--- src/rtl/reg_pipe_pkg.sv ---
// -----------------------------------------------------------------------------
// reg_pipe_pkg
// Shared constants and helpers for the reg_pipe register pipeline.
//   DEF_WIDTH     : default data bits per stage
//   DEF_DEPTH     : default number of register stages (legal 1..64)
//   DEF_RESET_VAL : default data value loaded into every stage on reset
//   cnt_w(depth)  : bit width needed to hold a count of 0..depth valid words
// -----------------------------------------------------------------------------
package reg_pipe_pkg;

  localparam int DEF_WIDTH     = 1;
  localparam int DEF_DEPTH     = 4;
  localparam int DEF_RESET_VAL = 0;

  function automatic int cnt_w(input int depth);
    return $clog2(depth + 1);
  endfunction

endpackage : reg_pipe_pkg

--- src/rtl/dff_stage.sv ---
// -----------------------------------------------------------------------------
// dff_stage
// One pipeline stage: a WIDTH-bit data register plus its valid bit.
// Ports:
//   clk       : rising-edge clock
//   reset     : asynchronous, active-low reset (data <- RESET_VAL, valid <- 0)
//   en        : 1 loads data/valid_in, 0 holds
//   flush     : synchronous invalidate; clears valid, keeps data, beats en
//   data      : data from the previous stage (or the pipe input)
//   valid_in  : valid from the previous stage (or the pipe input)
//   q         : registered data
//   valid_out : registered valid
// -----------------------------------------------------------------------------
module dff_stage #(
  parameter int               WIDTH     = 1,
  parameter logic [WIDTH-1:0] RESET_VAL = '0
) (
  input  logic             clk,
  input  logic             reset,
  input  logic             en,
  input  logic             flush,
  input  logic [WIDTH-1:0] data,
  input  logic             valid_in,
  output logic [WIDTH-1:0] q,
  output logic             valid_out
);

  // NOTE: non-blocking assignments so each stage samples its neighbour's
  // pre-edge value; blocking here would let a word ripple through the chain.
  // NOTE: the data register is reset as well, because q must read RESET_VAL
  // while reset is held, not just be marked invalid.
  always_ff @(posedge clk or negedge reset) begin
    if (!reset) begin
      q         <= RESET_VAL;
      valid_out <= 1'b0;
    end else if (flush) begin
      valid_out <= 1'b0;   // data deliberately held
    end else if (en) begin
      q         <= data;
      valid_out <= valid_in;
    end
  end

endmodule : dff_stage

--- src/rtl/reg_pipe.sv ---
// -----------------------------------------------------------------------------
// reg_pipe
// DEPTH-stage enabled register pipeline with per-stage valid bits, a
// synchronous flush and a registered occupancy count.
// Parameters: WIDTH (data bits), DEPTH (stages, 1..64), RESET_VAL (reset data)
// Ports:
//   clk       : rising-edge clock
//   reset     : asynchronous, active-low reset
//   en        : 1 shifts the pipe one stage, 0 holds everything
//   flush     : synchronous invalidate of all stages (overrides en)
//   data      : stage-0 data input
//   valid_in  : qualifies data
//   q         : last-stage data (don't-care while valid_out = 0)
//   valid_out : last-stage valid
//   count     : number of valid stages (popcount of the valid bits)
//   empty     : count == 0
//   full      : count == DEPTH
// -----------------------------------------------------------------------------
module reg_pipe
  import reg_pipe_pkg::*;
#(
  parameter int               WIDTH     = DEF_WIDTH,
  parameter int               DEPTH     = DEF_DEPTH,
  parameter logic [WIDTH-1:0] RESET_VAL = WIDTH'(DEF_RESET_VAL)
) (
  input  logic                      clk,
  input  logic                      reset,
  input  logic                      en,
  input  logic                      flush,
  input  logic [WIDTH-1:0]          data,
  input  logic                      valid_in,
  output logic [WIDTH-1:0]          q,
  output logic                      valid_out,
  output logic [cnt_w(DEPTH)-1:0]   count,
  output logic                      empty,
  output logic                      full
);

  localparam int CW = cnt_w(DEPTH);

  // Element 0 is the pipe input; element i+1 is the output of stage i.
  logic [WIDTH-1:0] d_chain [DEPTH+1];
  logic             v_chain [DEPTH+1];

  assign d_chain[0] = data;
  assign v_chain[0] = valid_in;

  for (genvar i = 0; i < DEPTH; i++) begin : g_stage
    dff_stage #(
      .WIDTH     (WIDTH),
      .RESET_VAL (RESET_VAL)
    ) u_stage (
      .clk       (clk),
      .reset     (reset),
      .en        (en),
      .flush     (flush),
      .data      (d_chain[i]),
      .valid_in  (v_chain[i]),
      .q         (d_chain[i+1]),
      .valid_out (v_chain[i+1])
    );
  end

  // Straight from the last stage's registers: no input-to-output path.
  assign q         = d_chain[DEPTH];
  assign valid_out = v_chain[DEPTH];

  // Tracked incrementally instead of a popcount tree. When the pipe is full
  // and a valid word enters, the last-stage word retires in the same edge, so
  // the sum never truly exceeds DEPTH; any transient carry out of CW bits
  // cancels in modular arithmetic.
  always_ff @(posedge clk or negedge reset) begin
    if (!reset) begin
      count <= '0;
    end else if (flush) begin
      count <= '0;
    end else if (en) begin
      count <= count + CW'(valid_in) - CW'(v_chain[DEPTH]);
    end
  end

  assign empty = (count == '0);
  assign full  = (count == CW'(DEPTH));

endmodule : reg_pipe

--- config.mk ---
export PLATFORM = ihp-sg13g2
export DESIGN_NAME = reg_pipe
export DESIGN_NICKNAME = d
export VERILOG_FILES = /design/src/rtl/reg_pipe_pkg.sv /design/src/rtl/dff_stage.sv /design/src/rtl/reg_pipe.sv
export SDC_FILE = /design/constraint.sdc
export NUM_CORES = 1
export LEC_CHECK = 0
export ABC_AREA = 1
export ABC_CLOCK_PERIOD_IN_PS = 1900
export CAP_MARGIN = 15
export CORE_AREA = 18 18 81 84
export CTS_BUF_LIST = sg13g2_buf_16
export CTS_CLUSTER_DIAMETER = 60
export DETAILED_ROUTE_END_ITERATION = 12
export DIE_AREA = 0 0 99 102
export DONT_BUFFER_PORTS = 1
export GPL_ROUTABILITY_DRIVEN = 0
export SYNTH_ARGS = -nofsm -noshare
export SYNTH_HDL_FRONTEND = slang
export SYNTH_HIERARCHICAL = 1
export SYNTH_SLANG_ARGS = --single-unit
--- constraint.sdc ---
create_clock -name clk -period 1.9 [get_ports clk]
set_clock_uncertainty 0.2 [all_clocks]
set_input_delay 0.285 -clock clk [delete_from_list [all_inputs] [get_ports clk]]
set_output_delay 0.285 -clock clk [all_outputs]
set_load 0.01 [all_outputs]
==> run metrics, run 1 <==
Routed Antenna Nets 0; final hold violations 0; Seq cells post-synth 11; worst-path maximum fanout 5; vias per cell 5.663; die area 10100 um^2; H-tree levels 1; Total Neg Setup Slack 0 ps; worst-case clock buffer depth 2; Slew Limit Headroom 0.9197; Critical Path RT 1410 ps; WS Path Type reg2out; TritonCTS clock tree built; switching pwr 0.1157 mW; row count 17; Yosys top cell area share 0.4707; count of different cell masters after synthesis 13; synthesized area per cell 15.06 um^2; clock sinks 11; Power Density 556.6 nW/um^2; Placed Cells 76; leakage power 175.7 nW; CP Capture Type primary output; max-fanout violation count 0; die height 102 um; status finished, final reports clean; worst min path class in2async; number of I/O pins 13; Final Non-Filler Cells 80; Synth Warn # 7; n_taps 0; Max Clk Rate 916.5 MHz; largest cells by area after synthesis dfrbpq_1 47%, nand2_2 11%, nand2_1 10%; top_reg_cell synth dfrbpq_1; switching part of the total power 0.1616; Clk network pwr share 0.422; post-cts gate resize count 0; actual slew at the worst max-slew pin 201.4 ps; Area after DPL 1145 um^2; Final period util 0.5743; Synth area leader dfrbpq_1; Max IR drop VDD 1.641 mV; GRT Total Usage 0.02399; worst-skew pair later-pin latency 120 ps; design area 1286 um^2; vias 453; gr ovfl total 0; total wire length 1.689 mm; core area 4010 um^2; pin count of the biggest net entering global routing 18; cell internal pwr 0.6001 mW; DR pass1 iterations 2; max-cap violations 0; CTS Buf Count 3; pre-CTS setup slack 873.5 ps; Comb power frac 0.070; Final Critical Period 1091 ps; DRT iter0 DRCs 30; share of layout cells above drive strength 1 0.3375; CTS root buf buf_16; Worst Slack Setup Final 808.9 ps; Arr. time, crit path 610 ps; Seq/Total Area, Yosys 0.4707; Mapped Cells 76; layout net count 87; endpoints failing setup 0; Seq pwr share 0.508; Final HPWL DP 1.317 mm; top-count cell post-synth nand2_1; first-pass GRT wire length 2.685 mm; area grow syn2layout 12.36%; crit start category flop; postcts setup bufs 0; most frequent cells after synthesis 16 x nand2_1, 12 x nand2_2, 12 x nand3_1, 11 x dfrbpq_1, 7 x nor2_2; syn nets 82; Die X 99 um; Routed WL per cell 21.11 um; Reg clk slew, reported paths 20 ps; hold buffers post-CTS 0; Port Buffers 0; Design Power 0.7160 mW; Final Slew Violations 0; diode count 0; Post-Syn Area 1145 um^2; DRC violations left 0; Initial Utilization 0.2855; vias in the first global route 442; initial antenna violation count 0; RSZ-0062 raised after global routing no
cell usage in the layout, fill, tap and decap left out:
cell      Yosys  layout
nand2b_1      1       1
nand3_1      12      12
dfrbpq_1     11      11
nor2_2        7       7
and3_1        1       1
nor3_1        1       1
nand2_1      16      16
buf_16        0       3
xor2_1        1       1
o21ai_1       2       2
nand2_2      12      12
inv_4         5       5
xnor2_1       2       2
inv_1         5       6
area by class of cell:
type / count / area (um^2)
multi-input cells: 55 / 524.4
clock inverters: 1 / 5.443
fillers: 272 / 2723
clock buffers: 3 / 136.1
inverters: 10 / 81.65
flip-flops and latches: 11 / 538.9
critical path, cell delays in order (launching register included):
cell,delay (ps)
dfrbpq_1,240
inv_1,90
and3_1,160
state kept, by name (all words and copies together), names as in the netlist:
register,count
g_stage.u_stage/valid_out,4
g_stage.u_stage/q,4
count,3
through the flow:
step	hold WS (ps)	util
after CTS	62.37	0.3208
final	61.52	0.3208
after detailed placement	80.53	0.2855
after global routing	60.36	0.3208
after global placement	73.31	0.2855
after floorplan	63.44	-
power by group through the flow:
stage | Clock (mW) | Sequential (mW) | Combinational (mW)
after floorplan | 0 | 0.361 | 0.0441
after global placement | 0 | 0.366 | 0.0491
after detailed placement | 0 | 0.366 | 0.0502
after CTS | 0.307 | 0.364 | 0.0507
after global routing | 0.318 | 0.366 | 0.0573
final | 0.302 | 0.364 | 0.0502
path summary, 6_finish.rpt:
| kind | slack [ps] | depth (start not counted) | endpoint | start |
|---|---|---|---|---|
| setup / recovery | 810 | 2 | full | count[1] |
| hold / removal | 60 | 0 | count[0] | reset |
| setup reg to reg | 870 | 7 | count[2] | count[0] |
| hold reg to reg | 80 | 2 | g_stage[0].u_stage/valid_out | g_stage[0].u_stage/valid_out |
| max in group asynchronous | 1420 | 0 | g_stage[1].u_stage/q | reset |
| min in group clk | 70 | 2 | g_stage[0].u_stage/q | data |
per-layer routing:
layer	track usage	wire length (um)	vias up	share of wire
Metal1	-	-	255	-
Metal2	0.05407	861	196	0.51
Metal3	0.04274	824	2	0.49
Metal4	0	2	0	0.0012
Metal5	0	0	-	0
kinds of logic (layout without fill, tap and decap cells):
| family | after synthesis | count (layout) | share of synthesized area |
|---|---|---|---|
| DFF | 11 | 11 | 0.4707 |
| xor gates and xnor gates | 3 | 3 | 0.03803 |
| AOI/OAI and AO/OA | 2 | 2 | 0.01585 |
| buffers and inverters | 10 | 14 | 0.07132 |
| and+or+nand+nor | 50 | 50 | 0.4041 |
(Power assumes the default switching activity.)
==> run 2, diff against run 1 <==
--- a/config.mk
+++ b/config.mk
@@ -5,8 +5,8 @@
 export SDC_FILE = /design/constraint.sdc
 export NUM_CORES = 1
 export LEC_CHECK = 0
-export ABC_AREA = 1
-export ABC_CLOCK_PERIOD_IN_PS = 1900
+export ABC_AREA = 0
+export ABC_CLOCK_PERIOD_IN_PS = 1000
 export CAP_MARGIN = 15
 export CORE_AREA = 18 18 81 84
 export CTS_BUF_LIST = sg13g2_buf_16
==> constraint.sdc (replaced) <==
create_clock -name clk -period 1 [get_ports clk]
set_clock_uncertainty 0.2 [all_clocks]
set_input_delay 0.15 -clock clk [delete_from_list [all_inputs] [get_ports clk]]
set_output_delay 0.15 -clock clk [all_outputs]
set_load 0.01 [all_outputs]
==> run metrics, run 2 <==
commonest cells after routing, fill and taps aside 9 x dfrbpq_1, 8 x dlygate4sd3_1; max-fanout violation count 0 (unchanged); status finished, violations left; Total Neg Setup Slack 0 ps (unchanged); endpoints failing setup 0 (unchanged); Final Critical Period 957.3 ps; mux cell area share after synthesis 0.09311 (+0.09311); hold_ws -72.72 ps (-134.2 ps); Routed Antenna Nets 0 (unchanged); DRC violations left 0 (unchanged); TritonCTS clock tree built; share of layout cells above drive strength 1 0.1528 (-0.1847); Final HPWL DP 1.147 mm (-13%); Seq/Total Area, Yosys 0.5531 (+0.08241); first-pass GRT wire length 2.916 mm (+8.6%); GRT Total Usage 0.02753 (+0.003546); worst min path class in2async; Final period util 0.9573; pre-CTS setup slack 41.09 ps (-832.4 ps); die height 102 um (unchanged); final hold violations 12 (+12); Synth area leader dfrbpq_1; Die X 99 um (unchanged); Max Clk Rate 1045 MHz; gr ovfl total 0 (unchanged); n_taps 0 (unchanged); Detail Route Metal3 WL 888 um (+7.8%); Power Density 1022 nW/um^2 (+84%); simple-gate share of the synthesized area 0.2365 (-0.1676); worst-skew pair later-pin latency 120 ps (about the same); layout net count 79 (-9.2%); Critical Path RT 790 ps (-620 ps); DRT iter0 DRCs 21 (-30%); Initial Utilization 0.2430 (-0.04253); worst-case clock buffer depth 2 (unchanged); vias per cell 5.750 (+1.5%); leakage power 176.9 nW (+0.66%); WS Path Type reg2reg; crit start category flop; worst r2r src count[1]; max-cap violations 0 (unchanged); actual slew at the worst max-slew pin 207.4 ps (+6.044 ps); Port Buffers 0 (unchanged); top_reg_cell synth dfrbpq_1; clock sinks 11 (unchanged); xor/xnor cell area share of the yosys netlist 0.02980 (-0.008239); Post-Syn Area 974.3 um^2 (-15%); H-tree levels 1 (unchanged); largest cells by area after synthesis dfrbpq_1 55%, mux2_1 9.3%, nor2b_2 5.2%; DR pass1 iterations 3 (+1); Reg clk slew, reported paths 20 ps (about the same); row count 17 (unchanged); number of I/O pins 13 (unchanged); biggest regs g_stage.u_stage/q x4, g_stage.u_stage/valid_out x4, count x3; largest family of logic cells by synthesized area simple AND/OR/NAND/NOR gates; top-count cell post-synth dfrbpq_1; CP Launch Point count[1]; post-synthesis compound-gate area fraction 0.07631 (+0.06047); failing checks hold timing; worst-path maximum fanout 4 (-1); pin count of the biggest net entering global routing 12 (-6); synthesized area per cell 18.38 um^2 (+22%); die area 10100 um^2 (unchanged); Metal4 wire len 14 um (+600%); Arr. time, crit path 750 ps (+140 ps); Slew Limit Headroom 0.9173 (-0.002410); Seq cells post-synth 11 (unchanged); Synth Warn # 7 (unchanged); area grow syn2layout 35.75%; Routed WL per cell 24.40 um (+16%); CTS Buf Count 3 (unchanged); diode count 0 (unchanged); CTS root buf buf_16; Final Slew Violations 0 (unchanged); count of different cell masters after synthesis 15 (+2); vias 414 (-8.6%); CP Capture Type flop; vias in the first global route 429 (-2.9%); Routed Metal2 length 854 um (-0.81%); total wire length 1.757 mm (+4.0%); Mapped Cells 53 (-30%); most frequent cells after synthesis 11 x dfrbpq_1, 5 x a21oi_1, 5 x mux2_1; most common cell after layout, fill and taps aside dfrbpq_1; syn nets 59 (-28%); core area 4010 um^2 (unchanged); RSZ-0062 raised after global routing no; Worst Slack Setup Final 42.74 ps (-766.1 ps); initial antenna violation count 0 (unchanged); Max IR drop VDD 10.27 mV (+530%); Yosys top cell area share 0.5531 (+0.08241)
[run 2: changes by cell type in the layout (fill, tap and decap cells not counted), sizes merged, moves of 3 or more]
cell	delta
inv	-8
nor2b	+7
nor2	-3
and2	+3
nand2	-24
a21oi	+5
mux2	+5
nand2b	+3
buf	+5
nand3	-12
dlygate4sd3	+8
[run 2: per-stage QoR]
step	total power, mW	instances	util	instance area [um^2]	hold slack [ps]
after global placement	0.7559	58	0.2520	1011	11.30
after detailed placement	0.7590	58	0.2520	1011	13.85
after CTS	1.358	71	0.3240	1299	-73.25
after global routing	1.394	72	0.3299	1323	-73.44
final	1.352	72	0.3299	1323	-72.72
after floorplan	0.7418	53	-	974.3	2.717
[run 2: path summary, 6_finish.rpt]
path / to / slack, ps / cells after the start
worst max register to register: count[2] / 40 / 4
max in group asynchronous: count[2] / 650 / 0
worst min-delay path: g_stage[0].u_stage/q / -70 / 0
worst min register to register: g_stage[1].u_stage/valid_out / 110 / 2
worst max-delay path: count[2] / 40 / 4
min in group clk: g_stage[2].u_stage/valid_out / -20 / 2
[run 2: worst max-delay path: stages, from the launching register on]
cell and delay [ps]:
dfrbpq_1 210, nor2b_1 120, a22oi_1 90, or3_1 150, a21oi_1 70
[run 2: metal layers]
| layer | up-vias | global-route usage | share of wire |
|---|---|---|---|
| Metal5 | - | 0 | 0 |
| Metal1 | 226 | - | - |
| Metal3 | 2 | 0.04831 | 0.51 |
| Metal4 | 0 | 0.0009403 | 0.0080 |
| Metal2 | 186 | 0.06206 | 0.49 |
[run 2: timing repair]
action                     CTS  global route
gates resized for setup      0             6
hold buffers                 9             2
setup endpoints to repair    0             6
hold endpoints to repair    21            12
setup buffers                0             0
[run 2: kinds of logic after synthesis]
group	count (synthesis)
AO/OA/AOI/OAI	8
XOR/XNOR	2
multiplexers	5
buffers and inverters	2
flip-flops	11
AND/OR/NAND/NOR	25
[run 2: power breakdown]
part | total (mW) | switching, mW | internal, mW
sequential | 0.692 | 0.0246 | 0.667
combinational | 0.0917 | 0.0272 | 0.0645
clock | 0.568 | 0.129 | 0.439
total | 1.35 | 0.181 | 1.17
[run 2: cell type report]
cell class / count / area [um^2]
Sequential cell: 11 / 542.5
Inverter: 2 / 10.89
Clock inverter: 1 / 5.443
Timing Repair Buffer: 15 / 196.0
Clock buffer: 3 / 136.1
Multi-Input combinational cell: 40 / 431.8
Fill cell: 261 / 2687
==> run 3, diff against run 2 <==
--- a/config.mk
+++ b/config.mk
@@ -6,15 +6,19 @@
 export NUM_CORES = 1
 export LEC_CHECK = 0
 export ABC_AREA = 0
-export ABC_CLOCK_PERIOD_IN_PS = 1000
+export ABC_CLOCK_PERIOD_IN_PS = 1010
 export CAP_MARGIN = 15
+export CELL_PAD_IN_SITES_DETAIL_PLACEMENT = 1
+export CELL_PAD_IN_SITES_GLOBAL_PLACEMENT = 1
 export CORE_AREA = 18 18 81 84
 export CTS_BUF_LIST = sg13g2_buf_16
 export CTS_CLUSTER_DIAMETER = 60
+export CTS_CLUSTER_SIZE = 5
 export DETAILED_ROUTE_END_ITERATION = 12
 export DIE_AREA = 0 0 99 102
 export DONT_BUFFER_PORTS = 1
 export GPL_ROUTABILITY_DRIVEN = 0
+export PLACE_DENSITY_LB_ADDON = 0.1
 export SYNTH_ARGS = -nofsm -noshare
 export SYNTH_HDL_FRONTEND = slang
 export SYNTH_HIERARCHICAL = 1
==> constraint.sdc (replaced) <==
create_clock -name clk -period 1.01 [get_ports clk]
set_clock_uncertainty 0.2 [all_clocks]
set_input_delay 0.1515 -clock clk [delete_from_list [all_inputs] [get_ports clk]]
set_output_delay 0.1515 -clock clk [all_outputs]
set_load 0.01 [all_outputs]
==> run metrics, run 3 (same netlist as run 2, synthesis figures left out) <==
Buf/Inv on CP 0 (unchanged); multi-input logic area 430.0 um^2 (-0.42%); vias 409 (-1.2%); clock sinks 11 (unchanged); n_taps 0 (unchanged); WS Path Type reg2reg; design area 1308 um^2 (-1.1%); max-cap violations 0 (unchanged); failing checks hold timing; Max IR drop VDD 2.414 mV (-77%); max-fanout violation count 0 (unchanged); most common cell after layout, fill and taps aside dfrbpq_1; DRC violations left 0 (unchanged); area grow syn2layout 34.26%; DRT iter0 DRCs 11 (-48%); Arr. time, crit path 760 ps (about the same); Port Buffers 0 (unchanged); slowest cell on the critical path dfrbpq_2; crit start category flop; commonest cells after routing, fill and taps aside 9 x dfrbpq_1, 8 x dlygate4sd3_1, 5 x mux2_1; layout net count 77 (-2.5%); Max Clk Rate 1044 MHz (about the same); postcts setup bufs 0 (unchanged); H-tree levels 1 (unchanged); Power Density 1036 nW/um^2 (+1.4%); Area after DPL 996.1 um^2 (-1.4%); hold_ws -73.35 ps (-0.6249 ps); Final Critical Period 958.2 ps (+0.9015 ps); pin count of the biggest net entering global routing 12 (unchanged); initial antenna violation count 0 (unchanged); CTS Buf Count 3 (unchanged); final hold violations 11 (-1); Die X 99 um (unchanged); vias per cell 5.843 (+1.6%); share of layout cells above drive strength 1 0.1571 (+0.004365); leakage power 172.0 nW (-2.8%); global-route Metal3 utilization 0.05054 (+0.002230); Total Neg Setup Slack 0 ps (unchanged); Final HPWL DP 1.231 mm (+7.4%); hold buffers post-CTS 10 (+1); worst-path maximum fanout 5 (+1); Final period util 0.9487 (-0.008585); first-pass GRT wire length 3.052 mm (+4.7%); Reg clk slew, reported paths 20 ps (about the same); row count 17 (unchanged); global routing's busiest layer Metal2; Final Slew Violations 0 (unchanged); Critical Path RT 810 ps (+20 ps); worst-case clock buffer depth 2 (unchanged); gr ovfl total 0 (unchanged); Routed WL per cell 26.94 um (+10%); total wire length 1.886 mm (+7.3%); Initial Utilization 0.2430 (unchanged); CP Capture Type flop; Routed Antenna Nets 0 (unchanged); actual slew at the worst max-slew pin 190.8 ps (-16.62 ps); most used cell, CP and2_1; CP max stage delay 190 ps (-20 ps); diode count 0 (unchanged); DR pass1 iterations 2 (-1); die area 10100 um^2 (unchanged); die height 102 um (unchanged); number of I/O pins 13 (unchanged); status finished, violations left; fillcell total 281 (+7.7%); vias in the first global route 459 (+7.0%); worst min path class in2async; Metal2 Use GR 0.06864 (+0.006582); register area 542.5 um^2 (unchanged); CTS root buf buf_16; worst-skew pair later-pin latency 120 ps (about the same); cell family with most CP delay flip-flops; biggest regs g_stage.u_stage/q x4, g_stage.u_stage/valid_out x4, count x3; RSZ-0062 raised after global routing no; R2R cell count 4 (unchanged); GRT Metal4 Usage 0 (-0.0009403); crit-path cells and2_1 > and2_1 > o21ai_1 > mux2_1; GRT Total Usage 0.02941 (+0.001877); Slew Limit Headroom 0.9239 (+0.006629); core area 4010 um^2 (unchanged); CP Depth 4 (unchanged); TritonCTS clock tree built; endpoints failing setup 0 (unchanged)
run 3: path summary, 6_finish.rpt:
kind / start / to / slack (ps)
min in group clk: en / count[1] / 30
worst min register to register: g_stage[1].u_stage/valid_out / g_stage[2].u_stage/valid_out / 100
worst min-delay path: reset / g_stage[1].u_stage/valid_out / -70
max in group asynchronous: reset / g_stage[3].u_stage/q / 660
worst max-delay path: count[0] / count[1] / 50
worst max register to register: count[0] / count[1] / 50
run 3: final cells by class:
| class | count | share of cell area |
|---|---|---|
| inverter | 2 | 0.008322 |
| clock buffer | 3 | 0.1040 |
| clock inverter | 1 | 0.004161 |
| multi-input combinational | 40 | 0.3287 |
| timing repair buffer | 13 | 0.1401 |
| sequential | 11 | 0.4147 |
run 3: worst register-to-register path, stage by stage, from the launching register on:
cell and delay [ps]:
dfrbpq_2 190, and2_1 80, and2_1 80, o21ai_1 110
mux2_1 180
run 3: repair_timing:
| action | 4_1_cts | 5_1_grt |
|---|---|---|
| endpoints found under the setup margin | 0 | 7 |
| endpoints found under the hold margin | 21 | 11 |
| resized for setup | 0 | 6 |
run 3: power breakdown:
group / switching, mW / total (mW) / internal [mW]
Clock: 0.150 / 0.585 / 0.435
Sequential: 0.0231 / 0.683 / 0.660
Combinational: 0.0255 / 0.0873 / 0.0618
run 3: per-stage QoR:
stage | hold slack (ps) | worst slack (ps) | utilization | total power, mW | std cells
2_1_floorplan | 4.217 | 41.61 | - | 0.7344 | 53
3_3_place_gp | 14.75 | 36.78 | 0.2484 | 0.7501 | 56
3_5_place_dp | 13.75 | 38.53 | 0.2484 | 0.7503 | 56
4_1_cts | -70.16 | 18.56 | 0.3244 | 1.362 | 70
5_1_grt | -76.75 | 6.463 | 0.3262 | 1.396 | 70
6_report | -73.35 | 51.84 | 0.3262 | 1.356 | 70
run 3: per-layer routing:
layer,part of all wire,wire length [um],up-vias
Metal1,-,-,219
Metal2,0.54,1011,190
Metal3,0.46,875,0
Metal4,0,0,0
Metal5,0,0,-
